===== config.mk =====
export PLATFORM = ihp-sg13g2
export DESIGN_NAME = fetch_controller
export DESIGN_NICKNAME = d
export VERILOG_FILES = /design/src/rtl/fetch_controller.sv
export SDC_FILE = /design/constraint.sdc
export NUM_CORES = 1
export LEC_CHECK = 0
export BUFFER_PORTS_ARGS = -buffer_cell sg13g2_buf_4
export CAP_MARGIN = 25
export CORE_MARGIN = 25
export CORE_UTILIZATION = 45
export CTS_CLUSTER_SIZE = 4
export DETAILED_ROUTE_END_ITERATION = 8
export PLACE_DENSITY = 0.71
export SLEW_MARGIN = 20
export SYNTH_ARGS = -nofsm -noshare
export SYNTH_HDL_FRONTEND = slang
export SYNTH_SLANG_ARGS = --single-unit

===== constraint.sdc =====
create_clock -name clk -period 2.29 [get_ports clk]
set_input_delay 0.1145 -clock clk [delete_from_list [all_inputs] [get_ports clk]]
set_output_delay 0.1145 -clock clk [all_outputs]
set_load 0.1 [all_outputs]

===== src/rtl/fetch_controller.sv =====
// Instruction fetch controller: single outstanding fetch, branch redirect with
// in-flight discard, one-deep output hold, and a program-loader memory takeover.
module fetch_controller #(
    parameter logic [31:0] RESET_PC = 32'h0000_0000,
    parameter logic [31:0] NOP      = 32'h0000_0000
) (
    input  logic        clk,
    input  logic        in_rst_n,
    input  logic        in_PCSrc,
    input  logic [31:0] in_branch_address,
    input  logic        in_stall,
    input  logic        in_mem_ack,
    input  logic [31:0] in_mem_rdata,
    output logic        out_mem_req,
    output logic        out_mem_we,
    output logic [31:0] out_mem_addr,
    output logic [31:0] out_mem_wdata,
    input  logic        in_load_req,
    input  logic        in_load_valid,
    input  logic [31:0] in_load_addr,
    input  logic [31:0] in_load_data,
    output logic        out_load_grant,
    output logic        out_load_ack,
    output logic [31:0] instruction_out,
    output logic [31:0] pc_plus_four_out,
    output logic        out_valid
);

    typedef enum logic [2:0] {
        S_IDLE,
        S_FETCH,
        S_HOLD,
        S_DISCARD,
        S_LOAD
    } state_t;

    localparam logic [31:0] PC_INIT = RESET_PC & 32'hFFFF_FFFC;

    state_t      state_q, state_d;
    logic [31:0] pc_q, pc_d;
    logic [31:0] addr_q, addr_d;
    logic [31:0] instr_q, instr_d;
    logic [31:0] pc4_q, pc4_d;
    logic        valid_q, valid_d;
    logic [31:0] branch_tgt;

    assign branch_tgt = in_branch_address & 32'hFFFF_FFFC;

    always_ff @(posedge clk or negedge in_rst_n) begin
        if (!in_rst_n) begin
            state_q <= S_IDLE;
            pc_q    <= PC_INIT;
            addr_q  <= PC_INIT;
            instr_q <= NOP;
            pc4_q   <= 32'h0;
            valid_q <= 1'b0;
        end else begin
            state_q <= state_d;
            pc_q    <= pc_d;
            addr_q  <= addr_d;
            instr_q <= instr_d;
            pc4_q   <= pc4_d;
            valid_q <= valid_d;
        end
    end

    always_comb begin
        state_d        = state_q;
        pc_d           = pc_q;
        addr_d         = addr_q;
        instr_d        = instr_q;
        pc4_d          = pc4_q;
        valid_d        = valid_q;
        out_mem_req    = 1'b0;
        out_mem_we     = 1'b0;
        out_mem_addr   = addr_q;
        out_mem_wdata  = 32'h0;
        out_load_grant = 1'b0;
        out_load_ack   = 1'b0;

        case (state_q)
            // Sole arbitration point; acks arriving here belong to no request.
            S_IDLE: begin
                if (in_load_req) begin
                    state_d = S_LOAD;
                end else begin
                    state_d = S_FETCH;
                    addr_d  = pc_q;
                end
            end
            S_FETCH: begin
                out_mem_req = 1'b1;
                if (in_mem_ack) begin
                    if (in_PCSrc) begin
                        pc_d    = branch_tgt;
                        state_d = S_IDLE;
                    end else begin
                        instr_d = in_mem_rdata;
                        pc4_d   = addr_q + 32'd4;
                        pc_d    = pc_q + 32'd4;
                        valid_d = 1'b1;
                        state_d = S_HOLD;
                    end
                end else if (in_PCSrc) begin
                    pc_d    = branch_tgt;
                    state_d = S_DISCARD;
                end
            end
            // Old request must still complete; its data is thrown away.
            S_DISCARD: begin
                out_mem_req = 1'b1;
                if (in_PCSrc) pc_d = branch_tgt;
                if (in_mem_ack) state_d = S_IDLE;
            end
            S_HOLD: begin
                if (in_PCSrc || !in_stall) begin
                    if (in_PCSrc) pc_d = branch_tgt;
                    valid_d = 1'b0;
                    instr_d = NOP;
                    state_d = S_IDLE;
                end
            end
            S_LOAD: begin
                out_load_grant = 1'b1;
                out_mem_req    = in_load_valid;
                out_mem_we     = 1'b1;
                out_mem_addr   = in_load_addr;
                out_mem_wdata  = in_load_data;
                out_load_ack   = in_mem_ack;
                if (!in_load_req && (!in_load_valid || in_mem_ack)) begin
                    pc_d    = PC_INIT;
                    state_d = S_IDLE;
                end
            end
            default: state_d = S_IDLE;
        endcase
    end

    assign instruction_out  = instr_q;
    assign pc_plus_four_out = pc4_q;
    assign out_valid        = valid_q;

endmodule

==> results of run 1 <==
==> per-layer routing <==
metal / part of all wire / wire length, µm / vias up / GRT usage
Metal1: - / - / 3645 / -
Metal3: 0.42 / 15400 / 177 / 0.148
Metal4: 0.036 / 1330 / 4 / 0.00471
Metal5: 0.00071 / 26 / - / 0
Metal2: 0.54 / 19800 / 3184 / 0.251
==> final cells by class <==
cell class / count / area (µm²) / share of cell area
flip-flops and latches: 132 / 6470 / 0.333
multi-input cells: 543 / 5770 / 0.297
repair buffers: 404 / 5320 / 0.274
clock buffers: 49 / 1500 / 0.0775
inverters: 59 / 323 / 0.0166
clock inverters: 4 / 21.8 / 0.00112
==> registers in the layout, indices dropped and copies added (netlist names) <==
name,flops
addr_q,32
pc_plus_four_out,32
instruction_out,32
out_valid,1
pc_q,32
state_q,3
==> power by group <==
group          switching, µW  internal [µW]
clock                    837           2070
sequential               629           4530
combinational           4630           2020
==> per-stage QoR <==
| step | power (µW) | std cells | setup slack, ns | util |
|---|---|---|---|---|
| 4_1_cts | 14800 | 1191 | 0.0289 | 0.684 |
| 6_report | 14700 | 1191 | 0.261 | 0.685 |
| 3_5_place_dp | 11800 | 1090 | 0.419 | 0.603 |
| 5_1_grt | 15300 | 1191 | 0.0961 | 0.685 |
| 3_3_place_gp | 11700 | 1090 | 0.455 | 0.603 |
| 2_1_floorplan | 9870 | 804 | 0.145 | - |
==> critical path, stage by stage (launching register included) <==
cell             delay (ns)
sg13g2_dfrbpq_1        0.23
sg13g2_nor2_1          0.27
sg13g2_nand2_2         0.19
sg13g2_inv_2           0.16
sg13g2_buf_2           0.17
sg13g2_buf_2           0.18
sg13g2_mux2_1          0.20
sg13g2_buf_4           0.15
==> kinds of logic after synthesis <==
family                    Yosys count
muxes                              60
AOI/OAI and AO/OA                 166
DFF                               132
buffers and inverters             129
xor gates and xnor gates           32
and+or+nand+nor                   285
==> worst paths after layout <==
check                                       start                              end  slack (ns)  depth (start not counted)
max in group asynchronous                in_rst_n             pc_q[13]$_DFFE_PN0P_        1.23                          5
min reg2reg                   pc_q[1]$_DFFE_PN0P_              pc_q[1]$_DFFE_PN0P_        0.28                          1
max                        state_q[0]$_DFFE_PN0P_                  out_mem_addr[8]        0.26                          7
max reg2reg                  pc_q[13]$_DFFE_PN0P_             pc_q[31]$_DFFE_PN0P_        0.48                          7
min in group asynchronous                in_rst_n  pc_plus_four_out[0]$_DFFE_PN0P_        0.35                          2
min                                 in_load_valid           state_q[2]$_DFFE_PN0P_        0.02                          4
==> placed cells by master (no fill, tap or decap), types with 15 or more instances in the layout <==
cell type	Yosys	routed
sg13g2_inv_1	59	62
sg13g2_nor3_1	20	20
sg13g2_nand4_1	15	15
sg13g2_xnor2_1	15	15
sg13g2_nand2_1	54	53
sg13g2_buf_1	56	82
sg13g2_nor2_1	63	63
sg13g2_dfrbpq_1	132	132
sg13g2_buf_8	4	33
sg13g2_o21ai_1	47	47
sg13g2_xor2_1	17	17
sg13g2_a22oi_1	47	47
sg13g2_a21oi_1	53	53
sg13g2_mux2_1	60	60
sg13g2_buf_4	4	267
sg13g2_buf_16	0	16
sg13g2_dlygate4sd3_1	0	48
sg13g2_and2_1	42	42
sg13g2_nand3_1	32	32
==> repair_timing <==
action / CTS / global route
hold buffers: 48 / 0
setup endpoints to repair: 0 / 34
endpoints found under the hold margin: 52 / 0
resized for setup: 0 / 2
==> results.toml, run 1 <==
[logic_synthesis]
synth_comb_area_leader = "simple AND/OR/NAND/NOR gates"
synth-compound-area-share = 0.127
yosysWarningCount = 1
ys_top_cells_by_area = "sg13g2_dfrbpq_1, sg13g2_mux2_1, sg13g2_a22oi_1"
synth.ff_latch_count = 132
postSynthAreaPerCell_um2 = 16.4
synth_top_cell_area_share = 0.491
netlist_area_um2 = 13200
sequential_fraction_of_the_synthesis_area = 0.491
synthFlopType = "sg13g2_dfrbpq_1"
synthXorXnorAreaFrac = 0.0353
synth_largest_area_cell = "sg13g2_dfrbpq_1"
ys_types = 31
ys_top_cells_by_count = "sg13g2_dfrbpq_1, sg13g2_nor2_1, sg13g2_mux2_1"
syn-instance-count = 804
post_synth_and_or_nand_nor_area_fraction = 0.193
muxShareOfSynthArea = 0.0827
synthesis.nets = 939
most_frequently_used_cell_type_in_the_post_synthesis_netlist = "sg13g2_dfrbpq_1"

[placed_design]
placed_area_um2 = 17100
hpwl_after_detailed_placement_mm = 28.6
placement.io_buffers = 265
place_congestion = 0.573

[sta]
final_min_period_over_clock_period = 0.886
fmax_mhz = 493
clock_skews_ns = 0.0150
finalHoldViolations = 0
grt_setup_unrepaired = "false"
pins_over_their_fanout_limit = 1
timing.setup.tns_ns = 0
report.final.slew_viol_count = 0
tightestPinTransition_ns = 0.488
period_needed_ns = 2.03
hold_ws_ns = 0.0156
timing.max_slew.rel_slack = 0.805
finalSetupViolCount = 0

[flow_run]
maxCapViolations = 0

[drt]
drt_pass1_iterations = 5
routed_wirelength_mm = 36.6
drc = 0
viasPerCell = 5.89
initialDrtViolationCount = 350
wire_per_inst_um = 30.7
antenna_left = 0
vias = 7010

[min_path]
worstHoldPathType = "input pin to register"

[global_routing]
grt_remaining_overflow = 0
grt_max_degree = 17
global_route.usage.total = 0.0982
antenna_found_initial = 0
grt_first_pass_wirelength_mm = 53.6
grt_pass1_vias = 7305

[setup_path]
required_ns = 2.18
crit_path_end_kind = "primary output"
timing_worst_setup_path_type = "register to primary output"
worst-path-max-fanout = 8
arrival_ns = 1.91
cp_launch_type = "register"

[cts]
cts_max_path_buffers = 3
clock_tree_from_tritoncts = "done"
clk_latency_ns = 0.37
sinks_on_clock_net = 132
cts_made_buffers = 49
postCtsSetupRepairBufs = 0
clock_tree.root_cell = "sg13g2_buf_8"
cts.htree.levels = 5
clk_pin_slew_ns = 0.03

[run_status]
run_status = "finished with violations"
failed_checks = "max-fanout violations"

[finish]
final_design_area_no_fill_um2 = 19400
finish.net_count = 1324
final_layout_size_suffix_gt1_frac = 0.275
n_fill_cell = 1355
area_delta_synth_final_pct = 47.4
antenna-diode-count = 0

[die]
std_cell_rows = 44
die-height_um = 221
die_width_um = 221
core_um2 = 28300
floorplan.io_pins = 268
initial_core_util = 0.465
die-area_um2 = 48900
tapcell.inserted = 0

[power]
ir_worst_vdd_mv = 20.5
p_leak_uw = 0.735
power-per-cell-area_nw_per_um2 = 759
Note: power is estimated with default switching activity, not from simulation.
==> run 2: changes to the inputs <==
Settings changed: CORE_UTILIZATION 45 to 40, PLACE_DENSITY 0.71 to 0.65.
==> run 2 against run 1 <==
The flow still finishes with violations (max-fanout violations). Clock power about the same. Maximum frequency fell by 5.1%. First-iteration DRC count shrank 3.4%. Critical endpoint is now out_mem_addr[0]. Final cell count did not move. Global-route usage is 0.64 points lower. Combinational power about the same. Sequential share of layout area hardly changed. Largest cell class unchanged.
==> results.toml, run 2 (synthesis results as in run 1) <==
[run_status]
run_status = "finished with violations"
failed_checks = "max-fanout violations"

[sta]
finalHoldViolations = 0
pins_over_their_fanout_limit = 1
clock_skews_ns = 0.00737
period_needed_ns = 2.14
timing.max_slew.rel_slack = 0.806
fmax_mhz = 468
report.final.slew_viol_count = 0
finalSetupViolCount = 0
timing.setup.tns_ns = 0
final_min_period_over_clock_period = 0.933
tightestPinTransition_ns = 0.487
grt_setup_unrepaired = "false"
hold_ws_ns = 0.00784

[finish]
antenna-diode-count = 0
area_delta_synth_final_pct = 47.5
finish.net_count = 1324
final_layout_size_suffix_gt1_frac = 0.275
area_occupied_by_multi_input_gates_um2 = 5770
commonest_cells_after_routing_fill_and_taps_aside = "sg13g2_buf_4, sg13g2_dfrbpq_1, sg13g2_buf_1, sg13g2_nor2_1, sg13g2_inv_1"
n_fill_cell = 1626
layout_commonest_cell = "sg13g2_buf_4"
seqCellArea_um2 = 6470

[power]
power_frac_seq = 0.350
internal-power_uw = 8630
p_leak_uw = 0.976
clockPowerShare = 0.198
sw_frac_of_total = 0.417
power.switching_uw = 6180
logic_gate_share_of_total_power = 0.452
power-per-cell-area_nw_per_um2 = 762
ir_worst_vdd_mv = 13.4

[cts]
clock_tree_from_tritoncts = "done"
clk_pin_slew_ns = 0.03
cts_max_path_buffers = 3
sinks_on_clock_net = 132
clock_tree.root_cell = "sg13g2_buf_8"
postCtsSetupRepairBufs = 0
cts_made_buffers = 49
clk_latency_ns = 0.37
cts.htree.levels = 5

[setup_path]
worst-path-max-fanout = 8
cp_launch_type = "register"
arrival_ns = 2.02
crit_chain = "nor2_1 > nand2_1 > inv_1 > buf_2 > buf_1 > buf_1 > mux2_1 > buf_4"
timing_worst_setup_path_type = "register to primary output"
cp_slowest_stage_delay_ns = 0.25
crit_path_end_kind = "primary output"
required_ns = 2.18
cpMaxStageDelayCell = "sg13g2_nor2_1"
critical_path.most_common_cell = "sg13g2_buf_1"

[global_routing]
grt_first_pass_wirelength_mm = 55.9
global_route.usage.total = 0.0918
grt_pass1_vias = 7437
antenna_found_initial = 0
grt_remaining_overflow = 0
grt_max_degree = 17

[drt]
vias = 7094
wire_per_inst_um = 31.8
antenna_left = 0
viasPerCell = 5.96
drc = 0
initialDrtViolationCount = 338
routed_wirelength_mm = 37.9
drt_pass1_iterations = 4

[die]
tapcell.inserted = 0
std_cell_rows = 47
floorplan.io_pins = 268
die-area_um2 = 53600
initial_core_util = 0.410
die_width_um = 231
die-height_um = 231
core_um2 = 32100

[placed_design]
hpwl_after_detailed_placement_mm = 29.7
place_congestion = 0.589
placement.io_buffers = 265

[flow_run]
maxCapViolations = 0

[min_path]
worstHoldPathType = "input pin to register"
==> run 2: cell count changes in the layout (fill, tap and decap cells not counted) <==
cell / change
sg13g2_inv_1: +1
sg13g2_inv_2: -1
sg13g2_buf_8: +3
sg13g2_buf_4: -1
sg13g2_dlygate4sd3_1: -2
sg13g2_nand2_2: -1
sg13g2_nand2_1: +1
==> run 2: repair_timing <==
action | in CTS | in global routing
resized for setup | 0 | 0
hold buffers | 46 | 0
hold endpoints to repair | 47 | 0
==> run 2: worst paths after layout <==
| check | startpoint | to | slack (ns) | cells past startpoint |
|---|---|---|---|---|
| worst max-delay path | state_q[0]$_DFFE_PN0P_ | out_mem_addr[0] | 0.15 | 8 |
| min in group asynchronous | in_rst_n | pc_plus_four_out[0]$_DFFE_PN0P_ | 0.33 | 2 |
| worst max register to register | pc_q[4]$_DFFE_PN0P_ | pc_q[28]$_DFFE_PN0P_ | 0.47 | 7 |
| max in group asynchronous | in_rst_n | pc_q[27]$_DFFE_PN0P_ | 1.22 | 5 |
| worst min-delay path | in_branch_address[24] | pc_q[24]$_DFFE_PN0P_ | 0.008 | 3 |
| worst min register to register | pc_q[0]$_DFFE_PN0P_ | pc_q[0]$_DFFE_PN0P_ | 0.27 | 1 |
==> run 2: through the flow <==
step	instances	power, µW	worst slack (ns)	utilization	cell area (µm²)
5_1_grt	1191	15400	0.0113	0.604	19400
6_report	1191	14800	0.152	0.604	19400
3_5_place_dp	1092	11800	0.500	0.533	17100
4_1_cts	1191	14800	0.146	0.604	19400
2_1_floorplan	804	9870	0.145	-	13200
3_3_place_gp	1091	11800	0.524	0.533	17100
==> run 2: per-layer routing <==
layer   part of all wire  GRT usage  wire length, µm  up-vias
Metal1                 -          -                -     3647
Metal2              0.51      0.217            19400     3307
Metal3              0.47      0.155            17700      140
Metal4             0.024    0.00177              901        0
Metal5                 0          0                0        -
==> run 2: power groups by stage <==
stage	Combinational, µW	Clock (µW)	Sequential, µW
final	6690	2930	5190
after global routing	7000	3070	5300
after CTS	6680	2950	5190
after detailed placement	6600	0	5200
after global placement	6590	0	5180
after floorplan	3220	0	6650
==> run 2: area by class of cell <==
| class | count | share of cell area |
|---|---|---|
| clock inverter | 4 | 0.00112 |
| clock buffer | 49 | 0.0774 |
| multi-input combinational | 543 | 0.297 |
| inverter | 59 | 0.0165 |
| sequential | 132 | 0.333 |
| timing repair buffer | 404 | 0.275 |
==> run 2: critical path, delay by kind of cell, from the launching register on <==
family / cells / cell delay (ns)
buffers and inverters: 5 / 0.76
muxes: 1 / 0.22
DFF: 1 / 0.23
and+or+nand+nor: 2 / 0.46
==> run 3: changes to the inputs <==
Settings changed: ABC_AREA set to 1, PLACE_DENSITY 0.65 to 0.64.
==> run 3 against run 2 <==
Critical endpoint is now pc_q[29]$_DFFE_PN0P_. Largest power group unchanged. Global-route usage up 0.26 points. Hold slack better by 0.040 ns. Setup slack worse by 0.23 ns. Register-to-register slack worse by 0.55 ns. The flow finishes with violations (max-fanout violations, negative setup slack). Critical path depth up 12. Die area up 3.5%. Sequential power down 1%.
==> results.toml, run 3 <==
[placed_design]
dp_cells = 1371
placement.io_buffers = 265
place_congestion = 0.609
hpwl_after_detailed_placement_mm = 32.0

[sta]
finalSetupViolCount = 5
final_min_period_over_clock_period = 1.04
finalHoldViolations = 0
post-route-worst-setup-slack_ns = -0.0817
period_needed_ns = 2.37
clock_skews_ns = 0.0127
fmax_mhz = 422
timing.max_slew.rel_slack = 0.759
grt_setup_unrepaired = "true"
tightestPinTransition_ns = 0.604
pins_over_their_fanout_limit = 1
report.final.slew_viol_count = 0

[die]
core_um2 = 33500
initial_core_util = 0.410
floorplan.io_pins = 268
die-height_um = 235
die_width_um = 235
tapcell.inserted = 0
std_cell_rows = 48
die-area_um2 = 55400

[global_routing]
global_route.usage.total = 0.0944
grt_first_pass_wirelength_mm = 59.0
grtUsagemetal4 = 0
antenna_found_initial = 0
globalRoutemetal2Util = 0.229
grt_pass1_vias = 8164
grt_max_degree = 17
global_route.usage.metal3 = 0.156
grt_max_usage_layer = "Metal2"
grt_remaining_overflow = 0

[logic_synthesis]
netlist_area_um2 = 13700
post_synth_and_or_nand_nor_area_fraction = 0.246
ys_top_cells_by_count = "sg13g2_nand2_1, sg13g2_dfrbpq_1, sg13g2_inv_1"
synth_largest_area_cell = "sg13g2_dfrbpq_1"
synthesis.nets = 1163
synth_top_cell_area_share = 0.470
synth.ff_latch_count = 132
sequential_fraction_of_the_synthesis_area = 0.470
syn-instance-count = 1028
yosysWarningCount = 1
ys_types = 26
synth_comb_area_leader = "simple AND/OR/NAND/NOR gates"
muxShareOfSynthArea = 0.00805
synth-compound-area-share = 0.173
synthXorXnorAreaFrac = 0.0127
synthFlopType = "sg13g2_dfrbpq_1"
ys_top_cells_by_area = "sg13g2_dfrbpq_1, sg13g2_nand2_1, sg13g2_o21ai_1"
most_frequently_used_cell_type_in_the_post_synthesis_netlist = "sg13g2_nand2_1"
postSynthAreaPerCell_um2 = 13.4

[drt]
initialDrtViolationCount = 386
viasPerCell = 5.57
routed_wirelength_mm = 40.2
vias = 8222
wire_per_inst_um = 27.2
antenna_left = 0
drt_pass1_iterations = 4
drc = 0

[setup_path]
cp_slowest_stage_delay_ns = 0.18
required_ns = 2.53
cp.buffers_inverters = 1
worst-path-max-fanout = 5
timing_worst_setup_path_type = "register to register"
crit_path_end_kind = "register"
crit_chain = "nand3_1 > nor2_2 > nand2_2 > nor2_2 > nand3_1 > nand2b_2 > nor2_2 > nand4_1 > buf_2 > nor3_2 > nand3_1 > nor2_2 > nand3_1 > nor3_2 > nand2_2 > nor2_2 > nand3_1 > nand3_1 > nand2b_1 > a21oi_1"
arrival_ns = 2.61
critical_path.most_common_cell = "sg13g2_nand3_1"
timing.critical_path.max_delay_family = "simple AND/OR/NAND/NOR gates"
cp_launch_type = "register"
cpMaxStageDelayCell = "sg13g2_dfrbpq_1"

[min_path]
worstHoldPathType = "input pin to register"

[finish]
layout_commonest_cell = "sg13g2_buf_4"
final_layout_size_suffix_gt1_frac = 0.248
finish.net_count = 1609
commonest_cells_after_routing_fill_and_taps_aside = "sg13g2_buf_4, sg13g2_nand2_1, sg13g2_buf_1, sg13g2_inv_1, sg13g2_o21ai_1"
area_delta_synth_final_pct = 49.3
final_cells = 1477
n_fill_cell = 1762
antenna-diode-count = 0

[run_status]
run_status = "finished with violations"
failed_checks = "max-fanout violations, negative setup slack"

[power]
power-per-cell-area_nw_per_um2 = 783
p_leak_uw = 0.985
post-layout-total-power_uw = 16100
ir_worst_vdd_mv = 15.9

[cts]
sinks_on_clock_net = 132
cts.htree.levels = 5
clock_tree.root_cell = "sg13g2_buf_8"
clk_latency_ns = 0.38
cts_max_path_buffers = 3
clock_tree_from_tritoncts = "done"
cts_made_buffers = 49
clk_pin_slew_ns = 0.03

[flow_run]
maxCapViolations = 0
==> run 3: metal layers <==
| metal | up-vias | wire (µm) |
|---|---|---|
| Metal1 | 4322 | - |
| Metal2 | 3728 | 20800 |
| Metal3 | 172 | 18400 |
| Metal4 | 0 | 975 |
| Metal5 | - | 0 |
==> run 3: kinds of logic (layout without fill, tap and decap cells) <==
group,count (synthesis),after routing
XOR/XNOR,12,12
multiplexers,6,6
AO/OA/AOI/OAI,255,255
AND/OR/NAND/NOR,421,421
buffers and inverters,202,651
flip-flops,132,132
==> run 3: final timing paths <==
check                                                   to  cells after the start  slack [ns]                start
setup / recovery                      pc_q[29]$_DFFE_PN0P_                     20       -0.08  pc_q[6]$_DFFE_PN0P_
hold / removal                      state_q[0]$_DFFE_PN0P_                      4        0.05           in_mem_ack
setup reg to reg                      pc_q[29]$_DFFE_PN0P_                     20       -0.08  pc_q[6]$_DFFE_PN0P_
hold reg to reg                        pc_q[1]$_DFFE_PN0P_                      2        0.27  pc_q[1]$_DFFE_PN0P_
max in group asynchronous  instruction_out[21]$_DFFE_PN0P_                      5        1.32             in_rst_n
min in group asynchronous              pc_q[9]$_DFFE_PN0P_                      2        0.32             in_rst_n
==> run 3: repair_timing <==
item,CTS,global route
endpoints found under the hold margin,34,0
setup buffers,1,18
hold buffers,34,0
pin swaps,2,12
gates resized for setup,4,22
cloned,0,0
setup endpoints to repair,9,13
==> run 3: cell type report <==
class	count	area [µm²]	area share
Timing Repair Buffer	459	5620	0.274
Clock buffer	50	1510	0.0736
Multi-Input combinational cell	694	6130	0.299
Sequential cell	132	6470	0.315
Inverter	138	766	0.0373
Clock inverter	4	21.8	0.00106
==> run 3: per-stage QoR <==
stage / setup slack, ns / setup TNS, ns / hold slack [ns] / cell area [µm²] / utilization
after floorplan: -0.119 / -0.303 / 0.212 / 13800 / -
after global placement: -0.0230 / -0.0230 / 0.269 / 18200 / 0.542
after detailed placement: -0.105 / -0.547 / 0.271 / 18200 / 0.542
after CTS: 0.0133 / 0 / 0.0287 / 20300 / 0.606
after global routing: -0.203 / -1.20 / 0.0509 / 20500 / 0.612
final: -0.0817 / -0.154 / 0.0476 / 20500 / 0.612
==> run 3: tightest hold or removal path, stage by stage <==
cell            delay, ns
sg13g2_buf_4         0.10
sg13g2_nor2_1        0.05
sg13g2_o21ai_1       0.05
sg13g2_a21oi_1       0.06
==> run 3: power by group <==
part | total, µW | internal, µW | switching [µW]
registers | 5130 | 4660 | 465
logic | 8010 | 2190 | 5820
clock network | 2940 | 2080 | 860
